## config.mk

```make
export PLATFORM = asap7
export DESIGN_NAME = opb_emu_initiator
export DESIGN_NICKNAME = d
export VERILOG_FILES = /design/src/rtl/opb_emu_initiator.sv
export SDC_FILE = /design/constraint.sdc
export NUM_CORES = 1
export LEC_CHECK = 0
export BUFFER_PORTS_ARGS = -buffer_cell BUFx2_ASAP7_75t_R
export CAP_MARGIN = 20
export CORE_ASPECT_RATIO = 0.6
export CORE_MARGIN = 1
export CORE_UTILIZATION = 45
export CORNER = TC
export CTS_BUF_LIST = BUFx4_ASAP7_75t_R BUFx8_ASAP7_75t_R
export DETAILED_ROUTE_END_ITERATION = 16
export HOLD_SLACK_MARGIN = 15.0
export PLACE_DENSITY = 0.68
export SYNTH_ARGS = -nofsm -noshare
export SYNTH_HDL_FRONTEND = slang
export SYNTH_SLANG_ARGS = --single-unit
```

## constraint.sdc

```tcl
# times in ps, capacitances in fF
create_clock -name SYS_CLK -period 700 [get_ports SYS_CLK]
set_clock_uncertainty 15 [all_clocks]
set_input_delay 140 -clock SYS_CLK [delete_from_list [all_inputs] [get_ports SYS_CLK]]
set_output_delay 140 -clock SYS_CLK [all_outputs]
set_load 2 [all_outputs]
```

## src/rtl/opb_emu_initiator.sv

```systemverilog
// OPB emulation initiator: serialises one OPB-style read/write request into a
// byte message on the TX FIFO, then parses the matching response from the RX
// FIFO and returns read data or a write acknowledge. A timeout counted in
// PULSE_2KHZ ticks aborts a transaction whose far end stays silent.
module opb_emu_initiator #(
  parameter int unsigned TIMEOUT_PULSES = 4
) (
  input  logic        SYS_CLK,
  input  logic        SYS_RST_N,
  input  logic        PULSE_2KHZ,
  input  logic [31:0] REQ_ADDR,
  input  logic [31:0] REQ_WDATA,
  input  logic        REQ_RE,
  input  logic        REQ_WE,
  output logic        BUSY,
  output logic [31:0] RSP_RDATA,
  output logic        RSP_VALID,
  output logic        TX_FIFO_WR,
  output logic [7:0]  TX_FIFO_DATA,
  input  logic        TX_FIFO_FULL,
  output logic        RX_FIFO_RD,
  input  logic [7:0]  RX_FIFO_DATA,
  input  logic        RX_FIFO_EMPTY,
  output logic        error_flag
);

  localparam logic [7:0] CMD_RD   = 8'h52;
  localparam logic [7:0] CMD_WR   = 8'h57;
  localparam logic [7:0] TMO_LAST = 8'(TIMEOUT_PULSES - 1);

  typedef enum logic [1:0] {
    ST_IDLE,
    ST_SEND,
    ST_RECV,
    ST_DONE
  } state_t;

  state_t      state_q, state_d;
  logic [3:0]  cnt_q, cnt_d;
  logic [7:0]  tmo_q, tmo_d;
  logic [31:0] addr_q, addr_d;
  logic [31:0] wdata_q, wdata_d;
  logic [31:0] rdata_q, rdata_d;
  logic        is_wr_q, is_wr_d;
  logic        rd_pend_q, rd_pend_d;
  logic        err_q, err_d;

  logic [7:0]  cmd;
  logic [3:0]  tx_last;
  logic [7:0]  tx_byte;

  assign cmd     = is_wr_q ? CMD_WR : CMD_RD;
  assign tx_last = is_wr_q ? 4'd8 : 4'd4;

  // Select the request byte addressed by the byte counter.
  always_comb begin
    case (cnt_q)
      4'd0:    tx_byte = cmd;
      4'd1:    tx_byte = addr_q[31:24];
      4'd2:    tx_byte = addr_q[23:16];
      4'd3:    tx_byte = addr_q[15:8];
      4'd4:    tx_byte = addr_q[7:0];
      4'd5:    tx_byte = wdata_q[31:24];
      4'd6:    tx_byte = wdata_q[23:16];
      4'd7:    tx_byte = wdata_q[15:8];
      4'd8:    tx_byte = wdata_q[7:0];
      default: tx_byte = '0;
    endcase
  end

  // Next-state, datapath updates and FIFO/requester outputs.
  always_comb begin
    state_d      = state_q;
    cnt_d        = cnt_q;
    tmo_d        = tmo_q;
    addr_d       = addr_q;
    wdata_d      = wdata_q;
    rdata_d      = rdata_q;
    is_wr_d      = is_wr_q;
    err_d        = err_q;
    BUSY         = 1'b0;
    RSP_VALID    = 1'b0;
    TX_FIFO_WR   = 1'b0;
    TX_FIFO_DATA = '0;
    RX_FIFO_RD   = 1'b0;

    case (state_q)
      ST_IDLE, ST_DONE: begin
        RSP_VALID = (state_q == ST_DONE);
        state_d   = ST_IDLE;
        if (REQ_RE ^ REQ_WE) begin
          addr_d  = REQ_ADDR;
          wdata_d = REQ_WDATA;
          is_wr_d = REQ_WE;
          err_d   = 1'b0;
          cnt_d   = '0;
          tmo_d   = '0;
          state_d = ST_SEND;
        end else begin
          if (REQ_RE && REQ_WE) err_d = 1'b1;
          // Unsolicited bytes are drained only while truly idle.
          if (state_q == ST_IDLE && !RX_FIFO_EMPTY && !rd_pend_q) RX_FIFO_RD = 1'b1;
        end
      end

      ST_SEND: begin
        BUSY         = 1'b1;
        TX_FIFO_DATA = tx_byte;
        if (!TX_FIFO_FULL) begin
          TX_FIFO_WR = 1'b1;
          if (cnt_q == tx_last) begin
            cnt_d   = '0;
            state_d = ST_RECV;
          end else begin
            cnt_d = cnt_q + 4'd1;
          end
        end
      end

      ST_RECV: begin
        BUSY = 1'b1;
        if (rd_pend_q) begin
          tmo_d = '0;
          if (cnt_q == 4'd0) begin
            if (RX_FIFO_DATA != cmd) begin
              err_d   = 1'b1;
              state_d = ST_IDLE;
            end else if (is_wr_q) begin
              state_d = ST_DONE;
            end else begin
              cnt_d = 4'd1;
            end
          end else begin
            rdata_d = {rdata_q[23:0], RX_FIFO_DATA};
            if (cnt_q == 4'd4) state_d = ST_DONE;
            else               cnt_d   = cnt_q + 4'd1;
          end
        end else begin
          // The read strobe is withheld in the timeout cycle, so an abort
          // never leaves an RX read outstanding.
          if (PULSE_2KHZ) begin
            if (tmo_q == TMO_LAST) begin
              err_d   = 1'b1;
              state_d = ST_IDLE;
            end else begin
              tmo_d = tmo_q + 8'd1;
            end
          end
          if (state_d == ST_RECV && !RX_FIFO_EMPTY) RX_FIFO_RD = 1'b1;
        end
      end

      default: state_d = ST_IDLE;
    endcase

    // A byte read outside RECV is a stray byte: discard it and flag it.
    if (rd_pend_q && state_q != ST_RECV) err_d = 1'b1;

    rd_pend_d = RX_FIFO_RD;
  end

  // State and datapath registers.
  always_ff @(posedge SYS_CLK or negedge SYS_RST_N) begin
    if (!SYS_RST_N) begin
      state_q   <= ST_IDLE;
      cnt_q     <= '0;
      tmo_q     <= '0;
      addr_q    <= '0;
      wdata_q   <= '0;
      rdata_q   <= '0;
      is_wr_q   <= 1'b0;
      rd_pend_q <= 1'b0;
      err_q     <= 1'b0;
    end else begin
      state_q   <= state_d;
      cnt_q     <= cnt_d;
      tmo_q     <= tmo_d;
      addr_q    <= addr_d;
      wdata_q   <= wdata_d;
      rdata_q   <= rdata_d;
      is_wr_q   <= is_wr_d;
      rd_pend_q <= rd_pend_d;
      err_q     <= err_d;
    end
  end

  assign RSP_RDATA  = rdata_q;
  assign error_flag = err_q;

endmodule

```

==> run_summary.xml, run 1 <==
<?xml version="1.0" encoding="UTF-8"?>
<metrics>
  <group name="status">
    <metric name="outcome" unit="">completed</metric>
  </group>
  <group name="global_routing">
    <metric name="globalRoutem2Util" unit="">0.247</metric>
    <metric name="number_of_global_route_vias_before_repair" unit="">5451</metric>
    <metric name="grt_util_m3" unit="">0.158</metric>
    <metric name="grt.busiest_layer" unit="">M2</metric>
    <metric name="grtUsagem4" unit="">0.0377</metric>
    <metric name="grt_util_all_layers" unit="">0.0950</metric>
    <metric name="grt_first_pass_wirelength" unit="um">2880</metric>
    <metric name="grt_max_degree" unit="">90</metric>
    <metric name="grt_remaining_overflow" unit="">0</metric>
  </group>
  <group name="final_layout">
    <metric name="syn2layout_area_growth" unit="%">22.1</metric>
    <metric name="drive_gt1_frac" unit="">0.312</metric>
    <metric name="final_nets" unit="">852</metric>
    <metric name="final-instance-count-excl-fill" unit="">862</metric>
    <metric name="final_util" unit="">0.566</metric>
    <metric name="antenna_cells" unit="">0</metric>
  </group>
  <group name="power">
    <metric name="internal-power" unit="mW">0.608</metric>
    <metric name="pwr-share-comb" unit="">0.422</metric>
    <metric name="p_switching" unit="mW">0.365</metric>
    <metric name="worst_ir_drop_vdd" unit="V">0.00270</metric>
    <metric name="power_leakage" unit="nW">68.9</metric>
    <metric name="share_clk_of_total_power" unit="">0.189</metric>
    <metric name="power_switching_share" unit="">0.375</metric>
    <metric name="pwr-share-seq" unit="">0.389</metric>
    <metric name="pwrdens" unit="nW/um^2">9590</metric>
  </group>
  <group name="floorplanning">
    <metric name="die_area" unit="sq um">245</metric>
    <metric name="initial_core_util" unit="">0.463</metric>
    <metric name="fp.dieH" unit="um">12.5</metric>
    <metric name="core_region_area" unit="sq um">180</metric>
    <metric name="die_w" unit="um">19.5</metric>
    <metric name="rows" unit="">38</metric>
    <metric name="pin_count" unit="">124</metric>
  </group>
  <group name="yosys">
    <metric name="ys_ff_latch" unit="">113</metric>
    <metric name="synthDominantAreaCellType" unit="">DFFASRHQNx1</metric>
    <metric name="synth_comb_area_leader" unit="">compound AO/OA/AOI/OAI gates</metric>
    <metric name="seq_area_frac_synth" unit="">0.515</metric>
    <metric name="synth-adder-area-share" unit="">0.00158</metric>
    <metric name="synth_most_common_cell" unit="">DFFASRHQNx1</metric>
    <metric name="syn_area" unit="sq um">83.1</metric>
    <metric name="synthFlopType" unit="">DFFASRHQNx1</metric>
    <metric name="synth.top_cells.by_area" unit="">DFFASRHQNx1, AO21x1, NOR2x1, OA21x2, NAND2x1</metric>
    <metric name="synth_simple_gate_area_frac" unit="">0.202</metric>
    <metric name="mapped_avg_cell_area" unit="sq um">0.151</metric>
    <metric name="netlist.area_leader.share" unit="">0.515</metric>
    <metric name="synthArstFlopShare" unit="">1.00</metric>
    <metric name="ys_top_cells_by_count" unit="">DFFASRHQNx1, AO21x1, NOR2x1, INVx1, NAND2x1</metric>
    <metric name="synth.distinct_cells" unit="">38</metric>
    <metric name="yosys_warnings" unit="">1</metric>
    <metric name="yosys.area_share.xor_xnor" unit="">0.0137</metric>
    <metric name="postSynthCellCount" unit="">550</metric>
    <metric name="synth_compound_gate_area_share" unit="">0.205</metric>
  </group>
  <group name="timing">
    <metric name="slew-limit-headroom" unit="">0.326</metric>
    <metric name="grt_setup_unrepaired" unit="">false</metric>
    <metric name="finalCritPeriodShare" unit="">0.817</metric>
    <metric name="final_period_minus_worst_setup_slack" unit="ps">572</metric>
    <metric name="finalSetupTns" unit="ps">0</metric>
    <metric name="final-hold-violation-count" unit="">0</metric>
    <metric name="timing.final.max_slew_violations" unit="">0</metric>
    <metric name="actual_slew_at_the_worst_max_slew_pin" unit="ps">216</metric>
    <metric name="setup_violation_total_in_the_final_timing_report" unit="">0</metric>
    <metric name="max_freq" unit="GHz">1.75</metric>
  </group>
  <group name="route">
    <metric name="detail_route.drc_violations" unit="">0</metric>
    <metric name="detail_route.vias_per_cell" unit="">7.07</metric>
    <metric name="routed_wl" unit="um">1860</metric>
    <metric name="avgRoutedWirePerCell" unit="um">2.16</metric>
    <metric name="antenna_violating_nets_post_route" unit="">0</metric>
    <metric name="detailroute.via_count" unit="">6096</metric>
    <metric name="number_of_detailed_routing_iterations_run_before_antenna_repair" unit="">4</metric>
    <metric name="dr.first_iter.drc_count" unit="">215</metric>
  </group>
  <group name="clock_tree">
    <metric name="cts_htree_levels" unit="">4</metric>
    <metric name="clockBufferDepth" unit="">2</metric>
    <metric name="cts_hold_buf" unit="">0</metric>
    <metric name="clkLatencyLatePin" unit="ps">79</metric>
    <metric name="post-cts-setup-buffers" unit="">0</metric>
    <metric name="cts_num_sinks" unit="">113</metric>
    <metric name="worst_setup_hold_path_clk_slew" unit="ps">16</metric>
    <metric name="clock_buffers_created_by_tritoncts" unit="">17</metric>
    <metric name="cts_resized" unit="">0</metric>
    <metric name="cts-root-buf" unit="">BUFx4</metric>
    <metric name="clock_tree_from_tritoncts" unit="">built</metric>
  </group>
  <group name="flow_run">
    <metric name="cap_viol_max_count" unit="">0</metric>
  </group>
  <group name="place">
    <metric name="port_buffers" unit="">123</metric>
    <metric name="dpl.cell_count" unit="">828</metric>
    <metric name="dp_hpwl" unit="um">1390</metric>
    <metric name="place_congestion" unit="">0.565</metric>
  </group>
  <group name="setup_path">
    <metric name="r2r_cells" unit="">7</metric>
    <metric name="worst_ep_arrival_time" unit="ps">417</metric>
    <metric name="critPathLaunchType" unit="">register</metric>
    <metric name="crit_start" unit="">cnt_q[0]</metric>
    <metric name="critical_path.reg2reg.endpoint" unit="">wdata_q[3]</metric>
    <metric name="endpoint_kind" unit="">primary output</metric>
    <metric name="crit_required" unit="ps">545</metric>
    <metric name="timing.critical_path.cells" unit="">NAND2x1, OR3x1, OA22x2, OA211x2, OA211x2, AOI21x1, BUFx2</metric>
    <metric name="worstPathMaxFanout" unit="">10</metric>
    <metric name="worstReg2RegStart" unit="">state_q[1]</metric>
    <metric name="crit_path_frequent_cell" unit="">OA211x2</metric>
    <metric name="regToRegSetupSlack" unit="ps">207</metric>
    <metric name="critical_path.slowest_cell" unit="">DFFASRHQNx1</metric>
    <metric name="setup.worst_path.class" unit="">register to primary output</metric>
    <metric name="cp_slowest_stage_delay" unit="ps">91</metric>
  </group>
  <group name="hold_path">
    <metric name="worst_hold_path_type" unit="">primary input to async pin</metric>
  </group>
</metrics>
[cells in the final DEF (no fill, tap or decap), types with 2 or more instances in the layout]
master         n
OR4x1          9
XOR2x2         6
OA211x2        4
AND5x1         2
BUFx3          2
AND3x1        16
OR2x2          4
OA21x2        33
BUFx2        122
OR3x1         14
AO32x1         3
INVx1         43
INVx2          8
BUFx4          7
AO21x1        84
OA22x2        10
BUFx8         19
OA222x2        4
TIEHIx1      113
OAI22x1       14
AND2x2        18
NAND2x1       35
AOI21x1        6
DFFASRHQNx1  113
AND4x1         5
NOR2x1        76
NOR3x1         2
[registers in the layout, summed over array words and instances, names as in the netlist]
signal / cells
RSP_RDATA: 32
state_q: 2
addr_q: 32
tmo_q: 8
is_wr_q: 1
cnt_q: 4
wdata_q: 32
error_flag: 1
rd_pend_q: 1
[worst max-delay path: cells and delay by family, from the launching register on]
family	cells	cell delay (ps)
compound gates	4	127
flops	1	91
simple gates	2	90
buf+inv	1	26
[power groups by stage]
| stage | Combinational, mW | Sequential (mW) | Clock [mW] |
|---|---|---|---|
| 2_1_floorplan | 0.354 | 0.360 | 0 |
| 3_3_place_gp | 0.402 | 0.381 | 0 |
| 3_5_place_dp | 0.409 | 0.381 | 0 |
| 4_1_cts | 0.409 | 0.378 | 0.186 |
| 5_1_grt | 0.431 | 0.385 | 0.192 |
| 6_report | 0.411 | 0.379 | 0.184 |
[worst max-delay path by stage]
stage	end	cells after the start
floorplan	TX_FIFO_DATA[1]	7
global placement	TX_FIFO_DATA[1]	7
detailed placement	TX_FIFO_DATA[1]	7
CTS	TX_FIFO_DATA[1]	7
global route	TX_FIFO_DATA[1]	7
finish	TX_FIFO_DATA[1]	7
[metal layers]
layer | up-vias | part of all wire | wire length, um
M7 | - | 0 | 0
M6 | 0 | 0 | 0
M5 | 2 | 0.042 | 78
M4 | 97 | 0.12 | 226
M3 | 482 | 0.42 | 776
M2 | 3320 | 0.42 | 777
M1 | 2195 | - | -
[stage by stage]
stage	instance area (sq um)	worst slack, ps	power (mW)	hold slack [ps]
after floorplan	88.0	272	0.714	52.6
after global placement	96.4	225	0.783	54.3
after detailed placement	96.4	217	0.789	55.4
after CTS	101	131	0.973	52.3
after global routing	102	116	1.01	30.0
final	102	128	0.974	35.0
[layout make-up]
| cell class | count | area [sq um] |
|---|---|---|
| Fill cell | 955 | 78.0 |
| Sequential cell | 113 | 42.8 |
| Multi-Input combinational cell | 355 | 35.0 |
| Timing Repair Buffer | 127 | 10.0 |
| Tie cell | 113 | 4.94 |
| Clock buffer | 26 | 4.04 |
| Tap cell | 76 | 2.22 |
| Inverter | 46 | 2.06 |
| Clock inverter | 6 | 0.365 |
[cells by family (layout without fill, tap and decap cells)]
kind of cell    count (synthesis)  in the layout
flops                         113            113
simple gates                  185            185
xor+xnor                        7              7
compound gates                162            162
buf+inv                        81            205
fa+ha+maj                       1              1
other cells                     1            113
(Power assumes the default switching activity.)
==> inputs of run 2 (changes only) <==
--- a/config.mk
+++ b/config.mk
@@ -14,7 +14,7 @@
 export CTS_BUF_LIST = BUFx4_ASAP7_75t_R BUFx8_ASAP7_75t_R
 export DETAILED_ROUTE_END_ITERATION = 16
 export HOLD_SLACK_MARGIN = 15.0
-export PLACE_DENSITY = 0.68
+export PLACE_DENSITY = 0.71
 export SYNTH_ARGS = -nofsm -noshare
 export SYNTH_HDL_FRONTEND = slang
 export SYNTH_SLANG_ARGS = --single-unit
==> constraint.sdc (replaced) <==
# times in ps, capacitances in fF
create_clock -name SYS_CLK -period 490 [get_ports SYS_CLK]
set_clock_uncertainty 15 [all_clocks]
set_input_delay 98 -clock SYS_CLK [delete_from_list [all_inputs] [get_ports SYS_CLK]]
set_output_delay 98 -clock SYS_CLK [all_outputs]
set_load 2 [all_outputs]
==> run 2 against run 1 <==
  * Global-route usage increased by 0.062 points
  * Routed wire length increased by 0.86%
  * Final cell count increased by 1.5%
  * First-iteration DRC count down 32%
  * Register-to-register slack got worse by 110 ps
  * Total power grew 44%
  * Design area rose by 0.73%
  * Via count rose by 0.57%
  * Critical path depth unchanged
  * Largest cell class unchanged
==> run_summary.xml, run 2 (synthesis results as in run 1) <==
<?xml version="1.0" encoding="UTF-8"?>
<metrics>
  <group name="status">
    <metric name="outcome" unit="">completed</metric>
  </group>
  <group name="floorplanning">
    <metric name="pin_count" unit="">124</metric>
    <metric name="rows" unit="">38</metric>
    <metric name="die_area" unit="sq um">245</metric>
    <metric name="fp.dieH" unit="um">12.5</metric>
    <metric name="initial_core_util" unit="">0.463</metric>
    <metric name="core_region_area" unit="sq um">180</metric>
    <metric name="die_w" unit="um">19.5</metric>
  </group>
  <group name="route">
    <metric name="routed_wl" unit="um">1870</metric>
    <metric name="m3_wirelength" unit="um">750</metric>
    <metric name="antenna_violating_nets_post_route" unit="">0</metric>
    <metric name="avgRoutedWirePerCell" unit="um">2.14</metric>
    <metric name="detail_route.vias_per_cell" unit="">7.01</metric>
    <metric name="m2_length" unit="um">767</metric>
    <metric name="detailroute.wirelength.m4" unit="um">269</metric>
    <metric name="detail_route.drc_violations" unit="">0</metric>
    <metric name="detailroute.via_count" unit="">6131</metric>
    <metric name="number_of_detailed_routing_iterations_run_before_antenna_repair" unit="">5</metric>
    <metric name="dr.first_iter.drc_count" unit="">146</metric>
  </group>
  <group name="place">
    <metric name="detailed_place.area" unit="sq um">97.2</metric>
    <metric name="place_congestion" unit="">0.572</metric>
    <metric name="dp_hpwl" unit="um">1410</metric>
    <metric name="place_ws" unit="ps">62.9</metric>
    <metric name="port_buffers" unit="">123</metric>
  </group>
  <group name="final_layout">
    <metric name="syn2layout_area_growth" unit="%">23.0</metric>
    <metric name="mostFrequentLayoutCells" unit="">BUFx2, DFFASRHQNx1, TIEHIx1</metric>
    <metric name="final_util" unit="">0.570</metric>
    <metric name="final_nets" unit="">866</metric>
    <metric name="final_cell_area" unit="sq um">102</metric>
    <metric name="fillers" unit="">900</metric>
    <metric name="drive_gt1_frac" unit="">0.329</metric>
    <metric name="antenna_cells" unit="">0</metric>
    <metric name="layout_commonest_cell" unit="">BUFx2</metric>
  </group>
  <group name="setup_path">
    <metric name="critical_path.slowest_cell" unit="">DFFASRHQNx1</metric>
    <metric name="path_buf_inv" unit="">2</metric>
    <metric name="regToRegSetupSlack" unit="ps">102</metric>
    <metric name="critPathLaunchType" unit="">register</metric>
    <metric name="critical_path.top_delay_family" unit="">compound AO/OA/AOI/OAI gates</metric>
    <metric name="timing.critical_path.cells" unit="">INVx2, OR4x2, OA22x2, OA211x2, OA211x2, AOI21x1, BUFx2</metric>
    <metric name="cp_slowest_stage_delay" unit="ps">82</metric>
    <metric name="endpoint_kind" unit="">primary output</metric>
    <metric name="setup.worst_path.class" unit="">register to primary output</metric>
    <metric name="crit_path_frequent_cell" unit="">OA211x2</metric>
    <metric name="worst_ep_arrival_time" unit="ps">365</metric>
    <metric name="worstPathMaxFanout" unit="">7</metric>
    <metric name="crit_required" unit="ps">377</metric>
  </group>
  <group name="clock_tree">
    <metric name="worst_setup_hold_path_clk_slew" unit="ps">15</metric>
    <metric name="cts_num_sinks" unit="">113</metric>
    <metric name="clock_tree_from_tritoncts" unit="">built</metric>
    <metric name="cts_htree_levels" unit="">4</metric>
    <metric name="cts_hold_buf" unit="">0</metric>
    <metric name="cts-root-buf" unit="">BUFx4</metric>
    <metric name="clkLatencyLatePin" unit="ps">78</metric>
    <metric name="clock_buffers_created_by_tritoncts" unit="">17</metric>
    <metric name="clockBufferDepth" unit="">2</metric>
  </group>
  <group name="global_routing">
    <metric name="number_of_global_route_vias_before_repair" unit="">5560</metric>
    <metric name="globalRoutem2Util" unit="">0.242</metric>
    <metric name="grt_util_all_layers" unit="">0.0957</metric>
    <metric name="grt_util_m3" unit="">0.152</metric>
    <metric name="grt_remaining_overflow" unit="">0</metric>
    <metric name="grt_max_degree" unit="">48</metric>
    <metric name="grt_first_pass_wirelength" unit="um">2890</metric>
    <metric name="grtUsagem4" unit="">0.0512</metric>
    <metric name="grt.busiest_layer" unit="">M2</metric>
  </group>
  <group name="hold_path">
    <metric name="worst_hold_path_type" unit="">primary input to async pin</metric>
  </group>
  <group name="timing">
    <metric name="actual_slew_at_the_worst_max_slew_pin" unit="ps">164</metric>
    <metric name="worst_setup_slack_after_layout" unit="ps">12.3</metric>
    <metric name="final-hold-violation-count" unit="">0</metric>
    <metric name="timing.final.max_slew_violations" unit="">0</metric>
    <metric name="grt_setup_unrepaired" unit="">false</metric>
    <metric name="max_freq" unit="GHz">2.09</metric>
    <metric name="slew-limit-headroom" unit="">0.489</metric>
    <metric name="setup_violation_total_in_the_final_timing_report" unit="">0</metric>
    <metric name="finalCritPeriodShare" unit="">0.975</metric>
    <metric name="finalSetupTns" unit="ps">0</metric>
    <metric name="final_period_minus_worst_setup_slack" unit="ps">478</metric>
  </group>
  <group name="power">
    <metric name="power_leakage" unit="nW">70.4</metric>
    <metric name="pwrdens" unit="nW/um^2">13800</metric>
    <metric name="worst_ir_drop_vdd" unit="V">0.00338</metric>
    <metric name="total_power" unit="mW">1.41</metric>
  </group>
  <group name="flow_run">
    <metric name="cap_viol_max_count" unit="">0</metric>
  </group>
</metrics>
[run 2: changes by cell type in the layout (fill, tap and decap cells not counted), sizes merged]
| cell | previous run | this run |
|---|---|---|
| INV | 52 | 56 |
| BUF | 153 | 162 |
[run 2: repair_timing]
action                     CTS  global route
pin swaps                    1             1
resized for setup            2             4
setup endpoints to repair    8             5
setup buffers                7             1
[run 2: path summary, 6_finish.rpt]
kind / depth (start not counted) / to / startpoint
hold reg to reg: 2 / RSP_RDATA[18] / RSP_RDATA[10]
hold / removal: 1 / tmo_q[5] / SYS_RST_N
max in group asynchronous: 2 / addr_q[11] / SYS_RST_N
setup / recovery: 7 / TX_FIFO_DATA[1] / cnt_q[1]
setup reg to reg: 6 / tmo_q[7] / state_q[1]
min in group SYS_CLK: 2 / wdata_q[10] / REQ_WDATA[10]
[run 2: report_power, final]
group	internal (mW)	total (mW)	switching (mW)
logic	0.298	0.610	0.312
clock network	0.144	0.255	0.110
registers	0.426	0.542	0.115
total	0.869	1.41	0.537
[run 2: routing by layer]
| metal | vias up | share of wire |
|---|---|---|
| M1 | 2222 | - |
| M2 | 3315 | 0.41 |
| M3 | 491 | 0.40 |
| M4 | 98 | 0.14 |
| M5 | 5 | 0.043 |
| M6 | 0 | 0.0032 |
| M7 | - | 0 |
[run 2: worst reg2reg max path: stages, from the launching register on]
cell and delay (ps):
DFFASRHQNx1 81, INVx1 30, AND3x1 77, NOR3x1 72, AO21x1 43, XOR2x2 34
AND2x2 19
[run 2: through the flow]
stage / hold slack (ps) / cells
floorplan: 52.6 / 662
global placement: 54.4 / 836
detailed placement: 55.1 / 836
CTS: 22.4 / 874
global route: 17.8 / 875
finish: 18.1 / 875
[run 2: layout make-up]
class | count | area, sq um | share of cell area
tap | 76 | 2.22 | 0.0217
clock inverter | 10 | 0.729 | 0.00713
inverter | 46 | 2.06 | 0.0201
timing repair buffer | 141 | 10.8 | 0.106
multi-input combinational | 355 | 35.2 | 0.344
sequential | 113 | 42.8 | 0.419
clock buffer | 21 | 3.53 | 0.0345
tie | 113 | 4.94 | 0.0483
==> inputs of run 3 (changes only) <==
--- a/config.mk
+++ b/config.mk
@@ -5,7 +5,7 @@
 export SDC_FILE = /design/constraint.sdc
 export NUM_CORES = 1
 export LEC_CHECK = 0
-export BUFFER_PORTS_ARGS = -buffer_cell BUFx2_ASAP7_75t_R
+export BUFFER_PORTS_ARGS = -buffer_cell BUFx4_ASAP7_75t_R
 export CAP_MARGIN = 20
 export CORE_ASPECT_RATIO = 0.6
 export CORE_MARGIN = 1
==> run 3 against run 2 <==
  * First-iteration DRC count increased by 21%
  * Maximum frequency shrank 0.10%
  * Total power grew 3.6%
  * Sequential power is essentially flat
  * Clock power about the same
==> run_summary.xml, run 3 (synthesis results as in run 1) <==
<?xml version="1.0" encoding="UTF-8"?>
<metrics>
  <group name="setup_path">
    <metric name="worst_ep_arrival_time" unit="ps">365</metric>
    <metric name="cp_slowest_stage_delay" unit="ps">71</metric>
    <metric name="crit_required" unit="ps">377</metric>
    <metric name="path_buf_inv" unit="">3</metric>
    <metric name="r2r_cells" unit="">6</metric>
    <metric name="setup.worst_path.class" unit="">register to primary output</metric>
    <metric name="critPathLaunchType" unit="">register</metric>
    <metric name="endpoint_kind" unit="">primary output</metric>
    <metric name="critical_path.reg2reg.endpoint" unit="">tmo_q[7]</metric>
    <metric name="timing.critical_path.cells" unit="">BUFx3, BUFx3, OR3x1, OA22x2, OA211x2, OA211x2, AOI21x1, BUFx4f</metric>
    <metric name="regToRegSetupSlack" unit="ps">98</metric>
    <metric name="worstPathMaxFanout" unit="">4</metric>
    <metric name="critical_path.top_delay_family" unit="">compound AO/OA/AOI/OAI gates</metric>
    <metric name="worstReg2RegStart" unit="">state_q[1]</metric>
    <metric name="critical_path.slowest_cell" unit="">DFFASRHQNx1</metric>
  </group>
  <group name="global_routing">
    <metric name="grt_remaining_overflow" unit="">0</metric>
    <metric name="grt_util_all_layers" unit="">0.0973</metric>
    <metric name="grt_first_pass_wirelength" unit="um">2920</metric>
    <metric name="grt_max_degree" unit="">70</metric>
    <metric name="number_of_global_route_vias_before_repair" unit="">5474</metric>
  </group>
  <group name="clock_tree">
    <metric name="clock_tree_from_tritoncts" unit="">built</metric>
    <metric name="clockBufferDepth" unit="">2</metric>
    <metric name="cts_num_sinks" unit="">113</metric>
    <metric name="clkLatencyLatePin" unit="ps">78</metric>
    <metric name="cts-root-buf" unit="">BUFx4</metric>
    <metric name="worst_setup_hold_path_clk_slew" unit="ps">15</metric>
    <metric name="cts_htree_levels" unit="">4</metric>
    <metric name="cts_hold_buf" unit="">0</metric>
    <metric name="clock_buffers_created_by_tritoncts" unit="">17</metric>
  </group>
  <group name="final_layout">
    <metric name="fillers" unit="">910</metric>
    <metric name="antenna_cells" unit="">0</metric>
    <metric name="final_util" unit="">0.594</metric>
    <metric name="mostFrequentLayoutCells" unit="">BUFx4, DFFASRHQNx1, TIEHIx1</metric>
    <metric name="layout_commonest_cell" unit="">BUFx4</metric>
    <metric name="final_nets" unit="">872</metric>
    <metric name="drive_gt1_frac" unit="">0.335</metric>
    <metric name="final_cell_area" unit="sq um">107</metric>
    <metric name="syn2layout_area_growth" unit="%">28.2</metric>
  </group>
  <group name="route">
    <metric name="detailroute.via_count" unit="">6138</metric>
    <metric name="avgRoutedWirePerCell" unit="um">2.18</metric>
    <metric name="m2_length" unit="um">751</metric>
    <metric name="dr.first_iter.drc_count" unit="">176</metric>
    <metric name="detail_route.vias_per_cell" unit="">6.98</metric>
    <metric name="m3_wirelength" unit="um">781</metric>
    <metric name="routed_wl" unit="um">1920</metric>
    <metric name="detailroute.wirelength.m4" unit="um">313</metric>
    <metric name="detail_route.drc_violations" unit="">0</metric>
    <metric name="number_of_detailed_routing_iterations_run_before_antenna_repair" unit="">4</metric>
    <metric name="antenna_violating_nets_post_route" unit="">0</metric>
    <metric name="topRoutingLayerUsed" unit="">M6</metric>
  </group>
  <group name="power">
    <metric name="power_leakage" unit="nW">79.1</metric>
    <metric name="pwrdens" unit="nW/um^2">13700</metric>
    <metric name="worst_ir_drop_vdd" unit="V">0.00394</metric>
  </group>
  <group name="floorplanning">
    <metric name="die_w" unit="um">19.5</metric>
    <metric name="fp.dieH" unit="um">12.5</metric>
    <metric name="rows" unit="">38</metric>
    <metric name="die_area" unit="sq um">245</metric>
    <metric name="pin_count" unit="">124</metric>
    <metric name="initial_core_util" unit="">0.463</metric>
    <metric name="core_region_area" unit="sq um">180</metric>
  </group>
  <group name="timing">
    <metric name="finalSetupTns" unit="ps">0</metric>
    <metric name="grt_setup_unrepaired" unit="">false</metric>
    <metric name="final-hold-violation-count" unit="">0</metric>
    <metric name="max_freq" unit="GHz">2.09</metric>
    <metric name="slew-limit-headroom" unit="">0.316</metric>
    <metric name="final_period_minus_worst_setup_slack" unit="ps">478</metric>
    <metric name="timing.final.max_slew_violations" unit="">0</metric>
    <metric name="finalCritPeriodShare" unit="">0.976</metric>
    <metric name="actual_slew_at_the_worst_max_slew_pin" unit="ps">219</metric>
    <metric name="setup_violation_total_in_the_final_timing_report" unit="">0</metric>
  </group>
  <group name="place">
    <metric name="dp_hpwl" unit="um">1440</metric>
    <metric name="detailed_place.area" unit="sq um">101</metric>
    <metric name="place_congestion" unit="">0.578</metric>
    <metric name="port_buffers" unit="">123</metric>
  </group>
  <group name="flow_run">
    <metric name="cap_viol_max_count" unit="">0</metric>
  </group>
  <group name="status">
    <metric name="outcome" unit="">completed</metric>
  </group>
  <group name="hold_path">
    <metric name="worst_hold_path_type" unit="">primary input to async pin</metric>
  </group>
</metrics>
## run 3: cell types whose count changed in the layout (fill, tap and decap cells not counted), sizes merged
| cell | previous run | this run |
|---|---|---|
| INV | 56 | 52 |
| BUF | 162 | 171 |
## run 3: power breakdown
part | internal [mW] | switching [mW]
clock | 0.154 | 0.103
sequential | 0.426 | 0.114
combinational | 0.342 | 0.317
total | 0.923 | 0.534
## run 3: worst max-delay path by stage
stage               startpoint               to  slack, ps  cells after the start
floorplan             cnt_q[3]  TX_FIFO_DATA[1]        104                      7
global placement      cnt_q[3]  TX_FIFO_DATA[1]         64                      7
detailed placement    cnt_q[3]  TX_FIFO_DATA[1]         59                      7
CTS                   cnt_q[1]  TX_FIFO_DATA[4]        0.6                      7
global route          cnt_q[2]  TX_FIFO_DATA[1]          1                      8
finish                cnt_q[2]  TX_FIFO_DATA[1]         12                      8
## run 3: metal layers
metal,up-vias,track usage
M6,0,0
M5,2,0.0277
M1,2232,-
M3,537,0.158
M7,-,0
M2,3272,0.243
M4,95,0.0559
## run 3: final cells by class
class / instances / area [sq um] / share of cell area
flip-flops and latches: 113 / 42.8 / 0.402
well taps: 76 / 2.22 / 0.0208
clock buffers: 24 / 3.91 / 0.0367
tie cells: 113 / 4.94 / 0.0464
multi-input cells: 355 / 35.3 / 0.331
repair buffers: 147 / 15.0 / 0.140
clock inverters: 6 / 0.379 / 0.00356
inverters: 46 / 2.06 / 0.0193
## run 3: stage by stage
| stage | worst slack, ps | total power, mW | cells | hold WS [ps] |
|---|---|---|---|---|
| final | 11.9 | 1.46 | 880 | 24.3 |
| after global routing | 1.23 | 1.51 | 880 | 17.2 |
| after CTS | 0.586 | 1.45 | 874 | 29.1 |
| after detailed placement | 59.3 | 1.18 | 835 | 55.1 |
| after global placement | 63.9 | 1.17 | 835 | 54.3 |
| after floorplan | 104 | 1.02 | 662 | 52.6 |
## run 3: timing repair
action                                  in CTS  in global routing
endpoints found under the setup margin       8                  7
setup buffers                                9                  6
gates resized for setup                      2                  6
hold endpoints to repair                     0                  0
pin swaps                                    1                  2
